--- src/rtl/dot_mem_pkg.sv ---
// rtl/dot_mem_pkg.sv - shared types and helpers for the dot-product memory sequencer
package dot_mem_pkg;

    typedef enum logic [2:0] {
        ST_IDLE,
        ST_LOAD,
        ST_COMPUTE,
        ST_DRAIN,
        ST_WRITE,
        ST_DONE
    } state_t;

    localparam logic [2:0] MODE_NONE    = 3'b000;
    localparam logic [2:0] MODE_LOAD    = 3'b001;
    localparam logic [2:0] MODE_COMPUTE = 3'b010;
    localparam logic [2:0] MODE_WRITE   = 3'b100;

    function automatic int unsigned ceil_div(input int unsigned len, input int unsigned deg);
        return (len + deg - 1) / deg;
    endfunction

endpackage

--- src/rtl/pipe_delay_line.sv ---
// rtl/pipe_delay_line.sv - fixed-depth shift register with synchronous flush
module pipe_delay_line #(
    parameter int Depth = 5,
    parameter int Width = 8
) (
    input  logic             clk,
    input  logic             flush,
    input  logic [Width-1:0] din,
    output logic [Width-1:0] dout,
    output logic             occupied
);

    logic [Width-1:0] stage_q [Depth];

    always_ff @(posedge clk) begin
        if (flush) begin
            for (int i = 0; i < Depth; i++) stage_q[i] <= '0;
        end else begin
            stage_q[0] <= din;
            for (int i = 1; i < Depth; i++) stage_q[i] <= stage_q[i-1];
        end
    end

    assign dout = stage_q[Depth-1];

    // The record's valid flag lives in the MSB.
    always_comb begin
        occupied = 1'b0;
        for (int i = 0; i < Depth; i++) occupied = occupied | stage_q[i][Width-1];
    end

endmodule

--- src/rtl/dot_mem_sequencer.sv ---
// rtl/dot_mem_sequencer.sv - load/compute/write-back sequencer for the dot-product SRAM banks
module dot_mem_sequencer
    import dot_mem_pkg::*;
#(
    parameter int Addr_Width           = 4,
    parameter int Ram_Depth            = 1 << Addr_Width,
    parameter int Nums_SRAM_In         = 2,
    parameter int Nums_SRAM_Out        = 1,
    parameter int Nums_SRAM            = Nums_SRAM_In + Nums_SRAM_Out,
    parameter int Para_Deg             = 2,
    parameter int Nums_Pipeline_Stages = 4,
    parameter int Read_Latency         = 1
) (
    input  logic                                      clk,
    input  logic                                      reset,
    input  logic                                      start_load,
    input  logic                                      start_compute,
    input  logic                                      start_write,
    input  logic                                      abort,
    input  logic [Addr_Width:0]                       vec_len,
    input  logic                                      load_valid,
    input  logic                                      out_ready,
    output logic [2:0]                                mode,
    output logic                                      busy,
    output logic                                      done,
    output logic [Nums_SRAM-1:0]                      Mem_Clear,
    output logic [Nums_SRAM*Para_Deg-1:0]             En_Chip_Select,
    output logic [Nums_SRAM*Para_Deg-1:0]             En_Read,
    output logic [Nums_SRAM*Para_Deg-1:0]             En_Write,
    output logic [Nums_SRAM*Para_Deg*Addr_Width-1:0]  Addr_Read,
    output logic [Nums_SRAM*Para_Deg*Addr_Width-1:0]  Addr_Write,
    output logic [Para_Deg-1:0]                       lane_mask
);

    localparam int CW  = Addr_Width + 1;
    localparam int NL  = Nums_SRAM * Para_Deg;
    localparam int DLY = Read_Latency + Nums_Pipeline_Stages;
    localparam int RW  = 1 + CW + Para_Deg;

    state_t          state_q, state_d;
    logic [CW-1:0]   len_q, len_d, grp_q, grp_d, groups_q, groups_d;
    logic [2:0]      cmd_mode_q, mode_d;
    logic            clr_pending_q;

    logic [CW-1:0]   acc_len, acc_groups, sel_len, sel_groups, sel_grp, sel_base;
    logic [Para_Deg-1:0]   sel_mask;
    logic [Addr_Width-1:0] sel_addr [Para_Deg];
    logic            idle, is_last, abort_now;
    logic            do_wr_in, do_rd_in, do_rd_out;

    logic [NL-1:0]            cs_d, rd_d, wr_d;
    logic [NL*Addr_Width-1:0] ar_d, aw_d;
    logic [Para_Deg-1:0]      mask_d;

    logic [RW-1:0]   rec_in, rec_out;
    logic            dl_occupied, tail_valid;
    logic [CW-1:0]   tail_base;
    logic [Para_Deg-1:0] tail_mask;

    assign abort_now  = abort && (state_q != ST_IDLE);
    assign tail_valid = rec_out[RW-1];
    assign tail_base  = rec_out[RW-2 -: CW];
    assign tail_mask  = rec_out[Para_Deg-1:0];

    pipe_delay_line #(.Depth(DLY), .Width(RW)) u_delay (
        .clk      (clk),
        .flush    (reset || abort_now),
        .din      (rec_in),
        .dout     (rec_out),
        .occupied (dl_occupied)
    );

    // In IDLE the first group is formed from the incoming command; in WRITE a
    // completed handshake presents the following group straight away.
    always_comb begin
        idle       = (state_q == ST_IDLE);
        acc_len    = (vec_len > CW'(Ram_Depth)) ? CW'(Ram_Depth) : vec_len;
        acc_groups = CW'(ceil_div(32'(acc_len), 32'(Para_Deg)));
        sel_len    = idle ? acc_len : len_q;
        sel_groups = idle ? acc_groups : groups_q;
        if (idle)
            sel_grp = '0;
        else if (state_q == ST_WRITE && out_ready)
            sel_grp = grp_q + CW'(1);
        else
            sel_grp = grp_q;
        sel_base = CW'(sel_grp * CW'(Para_Deg));
        is_last  = ((idle ? CW'(1) : grp_q + CW'(1)) >= sel_groups);
        for (int l = 0; l < Para_Deg; l++) begin
            sel_mask[l] = (sel_base + CW'(l)) < sel_len;
            sel_addr[l] = sel_mask[l] ? Addr_Width'(sel_base + CW'(l)) : '0;
        end
    end

    always_comb begin
        state_d   = state_q;
        len_d     = len_q;
        grp_d     = grp_q;
        groups_d  = groups_q;
        mode_d    = cmd_mode_q;
        do_wr_in  = 1'b0;
        do_rd_in  = 1'b0;
        do_rd_out = 1'b0;

        case (state_q)
            ST_IDLE: begin
                len_d    = acc_len;
                groups_d = acc_groups;
                grp_d    = '0;
                if (start_load) begin
                    mode_d  = MODE_LOAD;
                    state_d = (acc_len == '0) ? ST_DONE : ST_LOAD;
                end else if (start_compute) begin
                    mode_d = MODE_COMPUTE;
                    if (acc_len == '0) begin
                        state_d = ST_DONE;
                    end else begin
                        do_rd_in = 1'b1;
                        grp_d    = CW'(1);
                        state_d  = is_last ? ST_DRAIN : ST_COMPUTE;
                    end
                end else if (start_write) begin
                    mode_d = MODE_WRITE;
                    if (acc_len == '0) begin
                        state_d = ST_DONE;
                    end else begin
                        do_rd_out = 1'b1;
                        state_d   = ST_WRITE;
                    end
                end
            end
            ST_LOAD: begin
                if (load_valid) begin
                    do_wr_in = 1'b1;
                    grp_d    = grp_q + CW'(1);
                    if (is_last) state_d = ST_DONE;
                end
            end
            ST_COMPUTE: begin
                do_rd_in = 1'b1;
                grp_d    = grp_q + CW'(1);
                if (is_last) state_d = ST_DRAIN;
            end
            ST_DRAIN: begin
                if (!dl_occupied) state_d = ST_DONE;
            end
            ST_WRITE: begin
                if (out_ready && is_last) begin
                    state_d = ST_DONE;
                end else begin
                    do_rd_out = 1'b1;
                    grp_d     = sel_grp;
                end
            end
            ST_DONE:  state_d = ST_IDLE;
            default:  state_d = ST_IDLE;
        endcase

        cs_d   = '0;
        rd_d   = '0;
        wr_d   = '0;
        ar_d   = '0;
        aw_d   = '0;
        mask_d = do_rd_in ? sel_mask : '0;
        rec_in = do_rd_in ? {1'b1, sel_base, sel_mask} : '0;

        for (int b = 0; b < Nums_SRAM; b++) begin
            for (int l = 0; l < Para_Deg; l++) begin
                if (b < Nums_SRAM_In) begin
                    if (do_wr_in && sel_mask[l]) begin
                        wr_d[b*Para_Deg+l] = 1'b1;
                        aw_d[(b*Para_Deg+l)*Addr_Width +: Addr_Width] = sel_addr[l];
                    end
                    if (do_rd_in && sel_mask[l]) begin
                        rd_d[b*Para_Deg+l] = 1'b1;
                        ar_d[(b*Para_Deg+l)*Addr_Width +: Addr_Width] = sel_addr[l];
                    end
                end else begin
                    if (do_rd_out && sel_mask[l]) begin
                        rd_d[b*Para_Deg+l] = 1'b1;
                        ar_d[(b*Para_Deg+l)*Addr_Width +: Addr_Width] = sel_addr[l];
                    end
                    // Write-back of a compute result leaving the delay line.
                    if (tail_valid && tail_mask[l]) begin
                        wr_d[b*Para_Deg+l] = 1'b1;
                        aw_d[(b*Para_Deg+l)*Addr_Width +: Addr_Width] =
                            Addr_Width'(tail_base + CW'(l));
                    end
                end
            end
        end
        cs_d = rd_d | wr_d;

        if (abort_now) begin
            state_d = ST_IDLE;
            cs_d    = '0;
            rd_d    = '0;
            wr_d    = '0;
            ar_d    = '0;
            aw_d    = '0;
            mask_d  = '0;
        end
    end

    always_ff @(posedge clk) begin
        if (reset) begin
            state_q        <= ST_IDLE;
            len_q          <= '0;
            grp_q          <= '0;
            groups_q       <= '0;
            cmd_mode_q     <= MODE_NONE;
            clr_pending_q  <= 1'b1;
            mode           <= MODE_NONE;
            busy           <= 1'b0;
            done           <= 1'b0;
            Mem_Clear      <= '0;
            En_Chip_Select <= '0;
            En_Read        <= '0;
            En_Write       <= '0;
            Addr_Read      <= '0;
            Addr_Write     <= '0;
            lane_mask      <= '0;
        end else begin
            state_q        <= state_d;
            len_q          <= len_d;
            grp_q          <= grp_d;
            groups_q       <= groups_d;
            cmd_mode_q     <= mode_d;
            clr_pending_q  <= 1'b0;
            Mem_Clear      <= {Nums_SRAM{clr_pending_q}};
            mode           <= (state_d == ST_IDLE) ? MODE_NONE : mode_d;
            busy           <= (state_d != ST_IDLE);
            done           <= (state_d == ST_DONE);
            En_Chip_Select <= cs_d;
            En_Read        <= rd_d;
            En_Write       <= wr_d;
            Addr_Read      <= ar_d;
            Addr_Write     <= aw_d;
            lane_mask      <= mask_d;
        end
    end

endmodule

--- config.mk ---
export PLATFORM = asap7
export DESIGN_NAME = dot_mem_sequencer
export DESIGN_NICKNAME = d
export VERILOG_FILES = /design/src/rtl/dot_mem_pkg.sv /design/src/rtl/pipe_delay_line.sv /design/src/rtl/dot_mem_sequencer.sv
export SDC_FILE = /design/constraint.sdc
export NUM_CORES = 1
export LEC_CHECK = 0
export ABC_CLOCK_PERIOD_IN_PS = 710
export BUFFER_PORTS_ARGS = -buffer_cell BUFx4_ASAP7_75t_R
export CAP_MARGIN = 20
export CORE_ASPECT_RATIO = 0.6
export CORE_MARGIN = 1
export CORE_UTILIZATION = 55
export CORNER = BC
export DETAILED_ROUTE_END_ITERATION = 10
export MAX_ROUTING_LAYER = M5
export PLACE_DENSITY = 0.8
export SLEW_MARGIN = 20
export SYNTH_ARGS = -nofsm -noshare
export SYNTH_HDL_FRONTEND = slang
export SYNTH_SLANG_ARGS = --single-unit
--- constraint.sdc ---
# times in ps, capacitances in fF
create_clock -name clk -period 710 [get_ports clk]
set_input_delay 142 -clock clk [delete_from_list [all_inputs] [get_ports clk]]
set_output_delay 142 -clock clk [all_outputs]
set_load 1 [all_outputs]
==> results.txt, run 1 <==
----------------------------------------------------
[Run status]
  Run status ... finished, final reports clean

[STA]
  Final period util ... 50.1%
  Setup WS post-layout ... 354 ps
  Worst-margin pin slew ... 207 ps
  Setup repair after global routing missed its margin ... no
  Worst setup skew after layout ... 3.76 ps
  Final total negative setup slack ... 0 ps
  Hold violation count in the final report ... 0
  Final setup violation count ... 0
  Max frequency ... 2810 MHz
  Max_slew headroom ... 35.3%
  Max-slew violations ... 0
  Post-layout min period ... 356 ps

[Clock network]
  Number of clock sinks ... 98
  Number of instances resized during post-cts repair ... 0
  H-tree depth reported by CTS ... 3
  Clock-pin slew of the registers on the worst-case setup and hold paths ... 23 ps
  Maximum number of buffers from clock root to sink ... 2
  Number of buffers created by CTS ... 9
  Clock network latency to the later pin of the worst-skew pair ... 50 ps
  Buffers inserted during post-CTS setup optimization ... 0
  Hold-fix buffers at CTS ... 0
  Clock Tree Root ... BUFx4
  TritonCTS clock tree ... built

[Power]
  Sw frac ... 35.8%
  Relative contribution of combinational cells to total power ... 34.1%
  Total leakage power ... 0.0425 uW
  Net load switching power ... 209 uW
  Portion of total power attributed to the clock network ... 21.2%
  Cell-internal power ... 375 uW
  VDD IR-drop max ... 0.00244 V
  Relative contribution of sequential cells to total power ... 44.7%
  Total power draw ... 584 uW
  Power density normalized to cell area ... 8430 mW/mm2

[Setup path]
  Nature of the critical path endpoint ... flop
  Critical setup path kind ... flop to flop
  Crit-path max FO ... 27
  Crit path required time ... 760 ps
  Data arrival, critical path ... 405 ps
  Startpoint kind of the worst setup timing path ... flop

[Die]
  Starting Density ... 57.6%
  Full die area ... 158 um2
  Number of placement rows ... 29
  Core outline area ... 106 um2
  Boundary pin count ... 89
  Die H ... 10.1 um
  Horizontal extent of the die ... 15.6 um

[Routing]
  Via total after detailed routing ... 3827
  Sum of M4 wire segment lengths after detailed routing ... 137 um
  WL per Instance ... 1.87 um
  M2 wire length ... 457 um
  Highest Signal Layer ... M5
  Total length of routed wires ... 1060 um
  DR DRC count ... 0
  Routed wl M3 ... 433 um
  Mean number of vias per cell ... 6.74
  Number of iterations in the first detailed-routing pass ... 4
  ANT nets after route ... 0
  Initial detailed-routing violation count ... 105

[Logic synthesis]
  Count of distinct cell types in the synthesized netlist ... 42
  Ys Warns ... 2
  Area share of the largest cell type after synthesis ... 47.0%
  Synth top area cells ... DFFHQNx1 (47%), NOR2x1 (6.6%), BUFx2 (5.4%), INVx1 (5.3%), AND2x2 (5.0%)
  Yosys reg bits ... 98
  Post-synthesis async set-or-reset flop share ... 0%
  Biggest area consumer among synthesized cells ... DFFHQNx1
  Synth Instances ... 461
  Combined area of all synthesized cells ... 60.9 um2
  Most instantiated flip-flop cell in the synthesis netlist ... DFFHQNx1
  Sequential-to-total area share from yosys stat ... 47.0%
  Syn Area/Cell ... 0.132 um2

[Global route]
  Global-route wire length before repair ... 1690 um
  Pin count of the biggest net entering global routing ... 28
  Total routing resource utilization after global routing ... 11.0%
  Vias in the first global route ... 3599
  Grt ovf ... 0

[Final layout]
  Proportion of layout cells with a drive suffix above 1 ... 36.3%
  Antenna cell count ... 0
  Leading cell types in the layout, fill and taps excluded ... DFFHQNx1 (98), BUFx4 (91), INVx1 (74)
  Number of nets in the final layout ... 518
  Total non-filler cell area in the finished layout ... 69.2 um2
  Most common library cell in the layout ignoring fill and taps ... DFFHQNx1
  Area Overhead vs Synth ... 13.8%

[Placement]
  Post-placement cell area ... 66.7 um2
  Routability-driven placement congestion ratio ... 0.649
  DP Worst Slack ... 348 ps
  Count of buffers inserted at the top-level ports ... 82
  Total half-perimeter wirelength after legalization and detailed placement ... 805 um

[Run]
  Count of max-cap constraint violations ... 0

[Worst hold path]
  Worst min-delay path class ... flop to flop

----------------------------------------------------
## cell type report
cell class / instances / area [um2]
timing repair buffer: 82 / 8.37
inverter: 74 / 3.24
clock buffer: 9 / 0.919
multi-input combinational: 234 / 24.6
tap: 58 / 1.69
tie: 6 / 0.262
sequential: 98 / 28.6
fill: 529 / 36.5
clock inverter: 7 / 1.62
## sequential cells by signal, summed over array words and instances, names as in the netlist, 3 cells and up
register	count
len_q	5
En_Write	4
grp_q	5
u_delay.stage_q	29
state_q	3
groups_q	5
Addr_Read	14
cmd_mode_q	3
En_Read	4
En_Chip_Select	4
Addr_Write	14
mode	3
## critical path, stage by stage (launching register included)
cell and delay (ps):
DFFHQNx1 81, NAND3x1 90, AO21x1 105, OR3x1 39, INVx1 14, AO21x1 17
## power by group through the flow
stage / combinational, uW / sequential (uW) / clock (uW)
after floorplan: 191 / 257 / 0
after global placement: 196 / 269 / 0
after detailed placement: 198 / 269 / 0
after CTS: 198 / 261 / 125
after global routing: 207 / 262 / 130
final: 199 / 261 / 124
## per-layer routing
layer / up-vias / track usage [%]
M6: 0 / -
M1: 1520 / -
M7: - / -
M3: 276 / 14.1
M5: 0 / 2.23
M4: 50 / 4.21
M2: 1981 / 21.1
## kinds of logic (layout without fill, tap and decap cells)
group                      Yosys count  count (layout)  synth area share [%]
AOI/OAI and AO/OA                   78              78                  16.3
buffers and inverters              128             172                  12.6
adders and majority gates            2               2                 0.431
other                                1               6                0.0719
DFF                                 98              98                  47.0
xor gates and xnor gates             6               6                  1.63
and+or+nand+nor                    148             148                  21.9
## worst paths after layout
| kind | startpoint | end | slack (ps) | cells after the start |
|---|---|---|---|---|
| min reg2reg | u_delay.stage_q[0][3] | u_delay.stage_q[0][11] | 31 | 1 |
| min | u_delay.stage_q[0][3] | u_delay.stage_q[0][11] | 31 | 1 |
| max | state_q[2] | En_Chip_Select[5] | 354 | 5 |
| max reg2reg | state_q[2] | En_Chip_Select[5] | 354 | 5 |
## stage by stage
stage	util [%]	hold slack, ps	std cells
floorplan	-	32.8	466
global placement	63.1	32.9	552
detailed placement	63.1	33.1	552
CTS	65.5	30.6	568
global route	65.5	31.7	568
finish	65.5	31.1	568
## cell usage after synthesis, drive strengths merged (5+ instances only)
cell / count
DFFHQN: 98
INV: 74
BUF: 54
NOR2: 46
AND2: 35
AND3: 23
NAND2: 16
OA21: 16
AO21: 13
OA211: 11
OR3: 11
OAI21: 8
AOI21: 6
AO221: 5
AO31: 5
OR2: 5
Note: power is estimated with default switching activity, not from simulation.
==> run 2, diff against run 1 <==
- ABC_CLOCK_PERIOD_IN_PS: 710 -> 340
- clock period: 710 -> 340 ps (I/O delays scaled with it)
==> run 2 against run 1 <==
Effect of this change:
- clock power grew 150%
- die area is the same
- hold slack lost 0.18 ps
- global-route usage is essentially flat
==> results.txt, run 2 (synthesis results as in run 1) <==
----------------------------------------------------
[Final layout]
  Antenna cell count ... 0 (unchanged)
  Leading cell types in the layout, fill and taps excluded ... DFFHQNx1 (98), BUFx4 (91), INVx1 (74) (unchanged)
  Most common library cell in the layout ignoring fill and taps ... DFFHQNx1 (unchanged)
  Largest registers ... u_delay.stage_q: 29 flops, Addr_Read: 14 flops, Addr_Write: 14 flops (unchanged)
  Register ranked first by flip-flop count ... u_delay.stage_q (unchanged)
  Total non-filler cell area in the finished layout ... 69.8 um2 (was 69.2 um2)
  Area Overhead vs Synth ... 14.7% (was 13.8%)
  Number of flip-flops in the largest register ... 29 (unchanged)
  Fillcell total ... 516 (was 529)
  Proportion of layout cells with a drive suffix above 1 ... 37.0% (was 36.3%)
  Number of nets in the final layout ... 524 (was 518)

[Die]
  Boundary pin count ... 89 (unchanged)
  Die H ... 10.1 um (unchanged)
  Number of placement rows ... 29 (unchanged)
  Starting Density ... 57.6% (unchanged)
  Horizontal extent of the die ... 15.6 um (unchanged)
  Full die area ... 158 um2 (unchanged)
  Core outline area ... 106 um2 (unchanged)

[STA]
  Final period util ... 87.4% (was 50.1%)
  Max-slew violations ... 0 (unchanged)
  Setup repair after global routing missed its margin ... no (unchanged)
  Worst setup skew after layout ... 3.87 ps (was 3.76 ps)
  Final total negative setup slack ... 0 ps (unchanged)
  Max_slew headroom ... 73.5% (was 35.3%)
  Worst-margin pin slew ... 84.7 ps (was 207 ps)
  Max frequency ... 3360 MHz (was 2810 MHz)
  Hold violation count in the final report ... 0 (unchanged)
  Final setup violation count ... 0 (unchanged)
  Post-layout min period ... 297 ps (was 356 ps)

[Placement]
  Count of buffers inserted at the top-level ports ... 82 (unchanged)
  Routability-driven placement congestion ratio ... 0.679 (was 0.649)
  Total half-perimeter wirelength after legalization and detailed placement ... 791 um (was 805 um)
  Post-placement cell area ... 67.2 um2 (was 66.7 um2)

[Clock network]
  Buffers inserted during post-CTS setup optimization ... 0 (unchanged)
  Number of buffers created by CTS ... 9 (unchanged)
  Maximum number of buffers from clock root to sink ... 2 (unchanged)
  Hold-fix buffers at CTS ... 0 (unchanged)
  H-tree depth reported by CTS ... 3 (unchanged)
  Clock network latency to the later pin of the worst-skew pair ... 51 ps (was 50 ps)
  Clock-pin slew of the registers on the worst-case setup and hold paths ... 23 ps (about the same)
  Number of clock sinks ... 98 (unchanged)
  TritonCTS clock tree ... built (unchanged)
  Clock Tree Root ... BUFx4 (unchanged)
  Number of instances resized during post-cts repair ... 0 (unchanged)

[Routing]
  M2 wire length ... 450 um (was 457 um)
  Number of iterations in the first detailed-routing pass ... 4 (unchanged)
  Routed wl M3 ... 414 um (was 433 um)
  DR DRC count ... 0 (unchanged)
  Highest Signal Layer ... M5 (unchanged)
  Initial detailed-routing violation count ... 172 (was 105)
  Via total after detailed routing ... 3793 (was 3827)
  Total length of routed wires ... 1050 um (was 1060 um)
  Sum of M4 wire segment lengths after detailed routing ... 145 um (was 137 um)
  WL per Instance ... 1.83 um (was 1.87 um)
  Mean number of vias per cell ... 6.61 (was 6.74)
  ANT nets after route ... 0 (unchanged)

[Global route]
  Total routing resource utilization after global routing ... 11.0% (about the same)
  Vias in the first global route ... 3482 (was 3599)
  Pin count of the biggest net entering global routing ... 24 (was 28)
  Grt ovf ... 0 (unchanged)
  Global-route wire length before repair ... 1670 um (was 1690 um)

[Setup path]
  Crit-path max FO ... 15 (was 27)
  Critical setup path kind ... flop to flop (unchanged)
  Most used cell along the critical path ... AND3x2 (was AO21x1)
  Delay of the slowest cell on the worst path ... 60 ps (was 105 ps)
  Nature of the critical path endpoint ... flop (unchanged)
  Startpoint kind of the worst setup timing path ... flop (unchanged)
  Crit path required time ... 383 ps (was 760 ps)
  Cell with the largest stage delay on the worst path ... DFFHQNx1 (was AO21x1)
  CP delay by family, top ... compound AO/OA/AOI/OAI gates (was simple AND/OR/NAND/NOR gates)
  Data arrival, critical path ... 340 ps (was 405 ps)
  Cells traversed along the worst timing path ... BUFx3, INVx1, AND3x2, OA211x2, AO22x2, OA221x2, OAI21x1, AND3x2 (was NAND3x1, AO21x1, OR3x1, INVx1, AO21x1)
  Worst Path Buf+Inv ... 2 (was 1)

[Run]
  Count of max-cap constraint violations ... 0 (unchanged)

[Power]
  Total leakage power ... 0.0435 uW (was 0.0425 uW)
  Power density normalized to cell area ... 18300 mW/mm2 (was 8430 mW/mm2)
  VDD IR-drop max ... 0.00555 V (was 0.00244 V)

[Run status]
  Run status ... finished, final reports clean (unchanged)

[Worst hold path]
  Worst min-delay path class ... flop to flop (unchanged)

----------------------------------------------------
-- run 2: cell types whose count changed in the layout (fill, tap and decap cells not counted) --
cell	before	now
BUFx3	0	6
INVx5	3	0
BUFx12	0	1
BUFx24	0	1
CKINVDCx5p33	2	1
CKINVDCx8	1	0
INVx3	0	1
INVx6	0	1
INVx8	0	1
-- run 2: metrics by stage --
stage	util, %	worst slack (ps)	cells	total power, uW	hold slack, ps
2_1_floorplan	-	83.7	466	936	32.8
3_3_place_gp	63.6	48.6	558	983	32.9
3_5_place_dp	63.6	47.7	558	985	33.1
4_1_cts	66.0	48.2	574	1280	30.8
5_1_grt	66.0	35.3	574	1310	29.2
6_report	66.0	42.8	574	1280	30.9
-- run 2: final timing paths --
path	start	end	slack, ps	cells after the start
setup / recovery	state_q[2]	Addr_Write[11]	43	8
hold / removal	u_delay.stage_q[0][24]	u_delay.stage_q[0][32]	31	1
setup reg to reg	state_q[2]	Addr_Write[11]	43	8
hold reg to reg	u_delay.stage_q[0][24]	u_delay.stage_q[0][32]	31	1
-- run 2: per-layer routing --
metal,track usage [%],vias to the layer above
M7,-,-
M6,-,0
M5,2.88,0
M4,4.48,60
M3,13.6,289
M2,20.8,1912
M1,-,1532
-- run 2: area by class of cell --
cell class | count | area, um2 | share of cell area [%]
sequential | 98 | 28.6 | 40.9
multi-input combinational | 234 | 24.6 | 35.2
timing repair buffer | 88 | 8.89 | 12.7
inverter | 74 | 3.24 | 4.64
tap | 58 | 1.69 | 2.42
clock buffer | 11 | 1.59 | 2.28
clock inverter | 5 | 1.01 | 1.44
tie | 6 | 0.262 | 0.376
-- run 2: worst register-to-register path, stage delays in order (launching register included) --
cell and delay, ps:
DFFHQNx1 60, BUFx3 29, INVx1 28, AND3x2 23, OA211x2 33, AO22x2 28
OA221x2 24, OAI21x1 36, AND3x2 32
-- run 2: power breakdown --
part / switching, uW / leakage [uW] / internal, uW
Sequential: 33.8 / 0.0161 / 504
Combinational: 232 / 0.0255 / 202
Clock: 167 / 0.00186 / 137
==> run 3, diff against run 2 <==
- PLACE_DENSITY: 0.8 -> 0.79
- SYNTH_HIERARCHICAL: not set -> 1
- SYNTH_MINIMUM_KEEP_SIZE: not set -> 0
==> run 3 against run 2 <==
Effect of this change:
- die area up 10%
- utilization down 2.7 points
- sequential share of layout area fell by 0.33 points
- flip-flop and latch count increased by 8
- synthesized cell count rose by 8.9%
- design area grew 9.0%
- worst setup slack worse by 1.6 ps
- power increased by 16%
- maximum frequency is 0.54% lower
- clock skew rose by 0.51 ps
- final cell count is 6.8% higher
- global-route usage is 0.53 points lower
==> results.txt, run 3 <==
----------------------------------------------------
[Clock network]
  Maximum number of buffers from clock root to sink ... 2 (unchanged)
  Buffers inserted during post-CTS setup optimization ... 0 (unchanged)
  Clock Tree Root ... BUFx4 (unchanged)
  Clock network latency to the later pin of the worst-skew pair ... 51 ps (about the same)
  Number of clock sinks ... 106 (was 98)
  Clock-pin slew of the registers on the worst-case setup and hold paths ... 26 ps (was 23 ps)
  Number of buffers created by CTS ... 9 (unchanged)
  H-tree depth reported by CTS ... 3 (unchanged)
  TritonCTS clock tree ... built (unchanged)
  Hold-fix buffers at CTS ... 0 (unchanged)
  Number of instances resized during post-cts repair ... 0 (unchanged)

[Placement]
  Total half-perimeter wirelength after legalization and detailed placement ... 894 um (was 791 um)
  Dpl cells ... 597 (was 558)
  Routability-driven placement congestion ratio ... 0.601 (was 0.679)
  Count of buffers inserted at the top-level ports ... 83 (was 82)
  DP Worst Slack ... 43.0 ps (was 47.7 ps)

[STA]
  Hold violation count in the final report ... 0 (unchanged)
  Post-layout min period ... 299 ps (was 297 ps)
  Worst-margin pin slew ... 94.2 ps (was 84.7 ps)
  Final hold slack ... 31.2 ps (was 30.9 ps)
  Max-slew violations ... 0 (unchanged)
  Max frequency ... 3350 MHz (was 3360 MHz)
  Worst setup skew after layout ... 4.39 ps (was 3.87 ps)
  Setup repair after global routing missed its margin ... no (unchanged)
  Final total negative setup slack ... 0 ps (unchanged)
  Max_slew headroom ... 70.6% (was 73.5%)
  Final setup violation count ... 0 (unchanged)
  Final period util ... 87.9% (was 87.4%)
  Setup WS post-layout ... 41.2 ps (was 42.8 ps)

[Global route]
  Vias in the first global route ... 3706 (was 3482)
  Pin count of the biggest net entering global routing ... 21 (was 24)
  Global-route wire length before repair ... 1800 um (was 1670 um)
  Grt ovf ... 0 (unchanged)
  Total routing resource utilization after global routing ... 10.5% (was 11.0%)

[Logic synthesis]
  Ys Warns ... 34 (was 2)
  Combined area of all synthesized cells ... 68.5 um2 (was 60.9 um2)
  Synth Instances ... 502 (was 461)
  Syn Area/Cell ... 0.136 um2 (was 0.132 um2)

[Setup path]
  Worst Path Buf+Inv ... 1 (was 2)
  R2R Path End ... u_delay/stage_q[0][1] (was Addr_Write[11])
  Cells traversed along the worst timing path ... NAND3x2, BUFx3, AOI211x1, MAJx2, MAJx2, AO21x1, AND2x2, AND2x2 (was BUFx3, INVx1, AND3x2, OA211x2, AO22x2, OA221x2, OAI21x1, AND3x2)
  RR Startpoint ... state_q[1] (was state_q[2])
  Crit path required time ... 391 ps (was 383 ps)
  Total number of cells along the worst setup path ... 8 (unchanged)
  Crit-path max FO ... 19 (was 15)
  Data arrival, critical path ... 349 ps (was 340 ps)
  Worst R2R Path Depth ... 8 (unchanged)
  CP delay by family, top ... simple AND/OR/NAND/NOR gates (was compound AO/OA/AOI/OAI gates)
  Critical setup path kind ... flop to flop (unchanged)
  Startpoint kind of the worst setup timing path ... flop (unchanged)
  Nature of the critical path endpoint ... flop (unchanged)
  Cell with the largest stage delay on the worst path ... DFFHQNx1 (unchanged)
  Worst R2R Setup Slack ... 41 ps (was 43 ps)
  Delay of the slowest cell on the worst path ... 71 ps (was 60 ps)

[Final layout]
  Number of cells in the finished layout apart from fillers ... 613 (was 574)
  Most common library cell in the layout ignoring fill and taps ... DFFHQNx1 (unchanged)
  Register ranked first by flip-flop count ... u_delay/stage_q (was u_delay.stage_q)
  Largest registers ... u_delay/stage_q: 35 flops, Addr_Write: 15 flops, Addr_Read: 14 flops (was u_delay.stage_q: 29 flops, Addr_Read: 14 flops, Addr_Write: 14 flops)
  Proportion of layout cells with a drive suffix above 1 ... 40.5% (was 37.0%)
  Area Overhead vs Synth ... 11.2% (was 14.7%)
  Number of nets in the final layout ... 559 (was 524)
  Fillcell total ... 550 (was 516)
  Number of flip-flops in the largest register ... 35 (was 29)
  Leading cell types in the layout, fill and taps excluded ... DFFHQNx1 (106), BUFx4 (92), INVx1 (80) (was DFFHQNx1 (98), BUFx4 (91), INVx1 (74))
  Antenna cell count ... 0 (unchanged)

[Routing]
  Mean number of vias per cell ... 6.69 (was 6.61)
  Total length of routed wires ... 1150 um (was 1050 um)
  Initial detailed-routing violation count ... 78 (was 172)
  Via total after detailed routing ... 4099 (was 3793)
  Number of iterations in the first detailed-routing pass ... 4 (unchanged)
  ANT nets after route ... 0 (unchanged)
  WL per Instance ... 1.88 um (was 1.83 um)
  DR DRC count ... 0 (unchanged)

[Die]
  Number of placement rows ... 31 (was 29)
  Full die area ... 175 um2 (was 158 um2)
  Boundary pin count ... 89 (unchanged)
  Die H ... 10.6 um (was 10.1 um)
  Core outline area ... 120 um2 (was 106 um2)
  Horizontal extent of the die ... 16.4 um (was 15.6 um)
  Starting Density ... 57.0% (was 57.6%)

[Worst hold path]
  Worst min-delay path class ... primary input to flop (was flop to flop)
  Min-Delay Startpoint ... reset (was u_delay.stage_q[0][24])
  Worst hold path endpoint ... clr_pending_q (was u_delay.stage_q[0][32])
  Hold Crit Depth ... 1 (unchanged)

[Power]
  Total leakage power ... 0.0473 uW (was 0.0435 uW)
  Power density normalized to cell area ... 19400 mW/mm2 (was 18300 mW/mm2)
  VDD IR-drop max ... 0.00540 V (was 0.00555 V)

[Run status]
  Run status ... finished, final reports clean (unchanged)

[Run]
  Count of max-cap constraint violations ... 0 (unchanged)

----------------------------------------------------
[run 3: metrics by stage]
stage          total power [uW]  area, um2  util, %
2_1_floorplan              1190       68.7        -
3_3_place_gp               1220       73.8     61.4
3_5_place_dp               1230       73.8     61.4
4_1_cts                    1480       76.1     63.3
5_1_grt                    1520       76.1     63.3
6_report                   1480       76.1     63.3
[run 3: per-layer routing]
| metal | part of all wire [%] | vias up | GRT usage [%] | wire [um] |
|---|---|---|---|---|
| M1 | - | 1652 | - | - |
| M5 | 1.7 | 0 | 1.41 | 20 |
| M3 | 41 | 263 | 13.9 | 474 |
| M2 | 44 | 2151 | 21.0 | 509 |
| M4 | 13 | 33 | 3.22 | 148 |
| M7 | 0 | - | - | 0 |
| M6 | 0 | 0 | - | 0 |
[run 3: layout make-up]
| class | count | area (um2) | share of cell area [%] |
|---|---|---|---|
| flip-flops and latches | 106 | 30.9 | 40.6 |
| multi-input cells | 251 | 28.1 | 36.9 |
| repair buffers | 89 | 9.05 | 11.9 |
| inverters | 83 | 3.69 | 4.85 |
| well taps | 62 | 1.81 | 2.38 |
| clock inverters | 7 | 1.43 | 1.88 |
| clock buffers | 9 | 0.919 | 1.21 |
| tie cells | 6 | 0.262 | 0.345 |
[run 3: how the worst max path moves through the flow]
stage	from	to	slack [ps]
floorplan	out_ready	u_delay/stage_q[0][1]	73
global placement	out_ready	u_delay/stage_q[0][1]	47
detailed placement	out_ready	u_delay/stage_q[0][1]	43
CTS	state_q[1]	u_delay/stage_q[0][1]	43
global route	state_q[1]	u_delay/stage_q[0][1]	32
finish	state_q[1]	u_delay/stage_q[0][1]	41
[run 3: power by group]
group	switching, uW	internal (uW)	total, uW
Clock	181	86.0	267
Combinational	324	264	588
Sequential	56.7	568	625
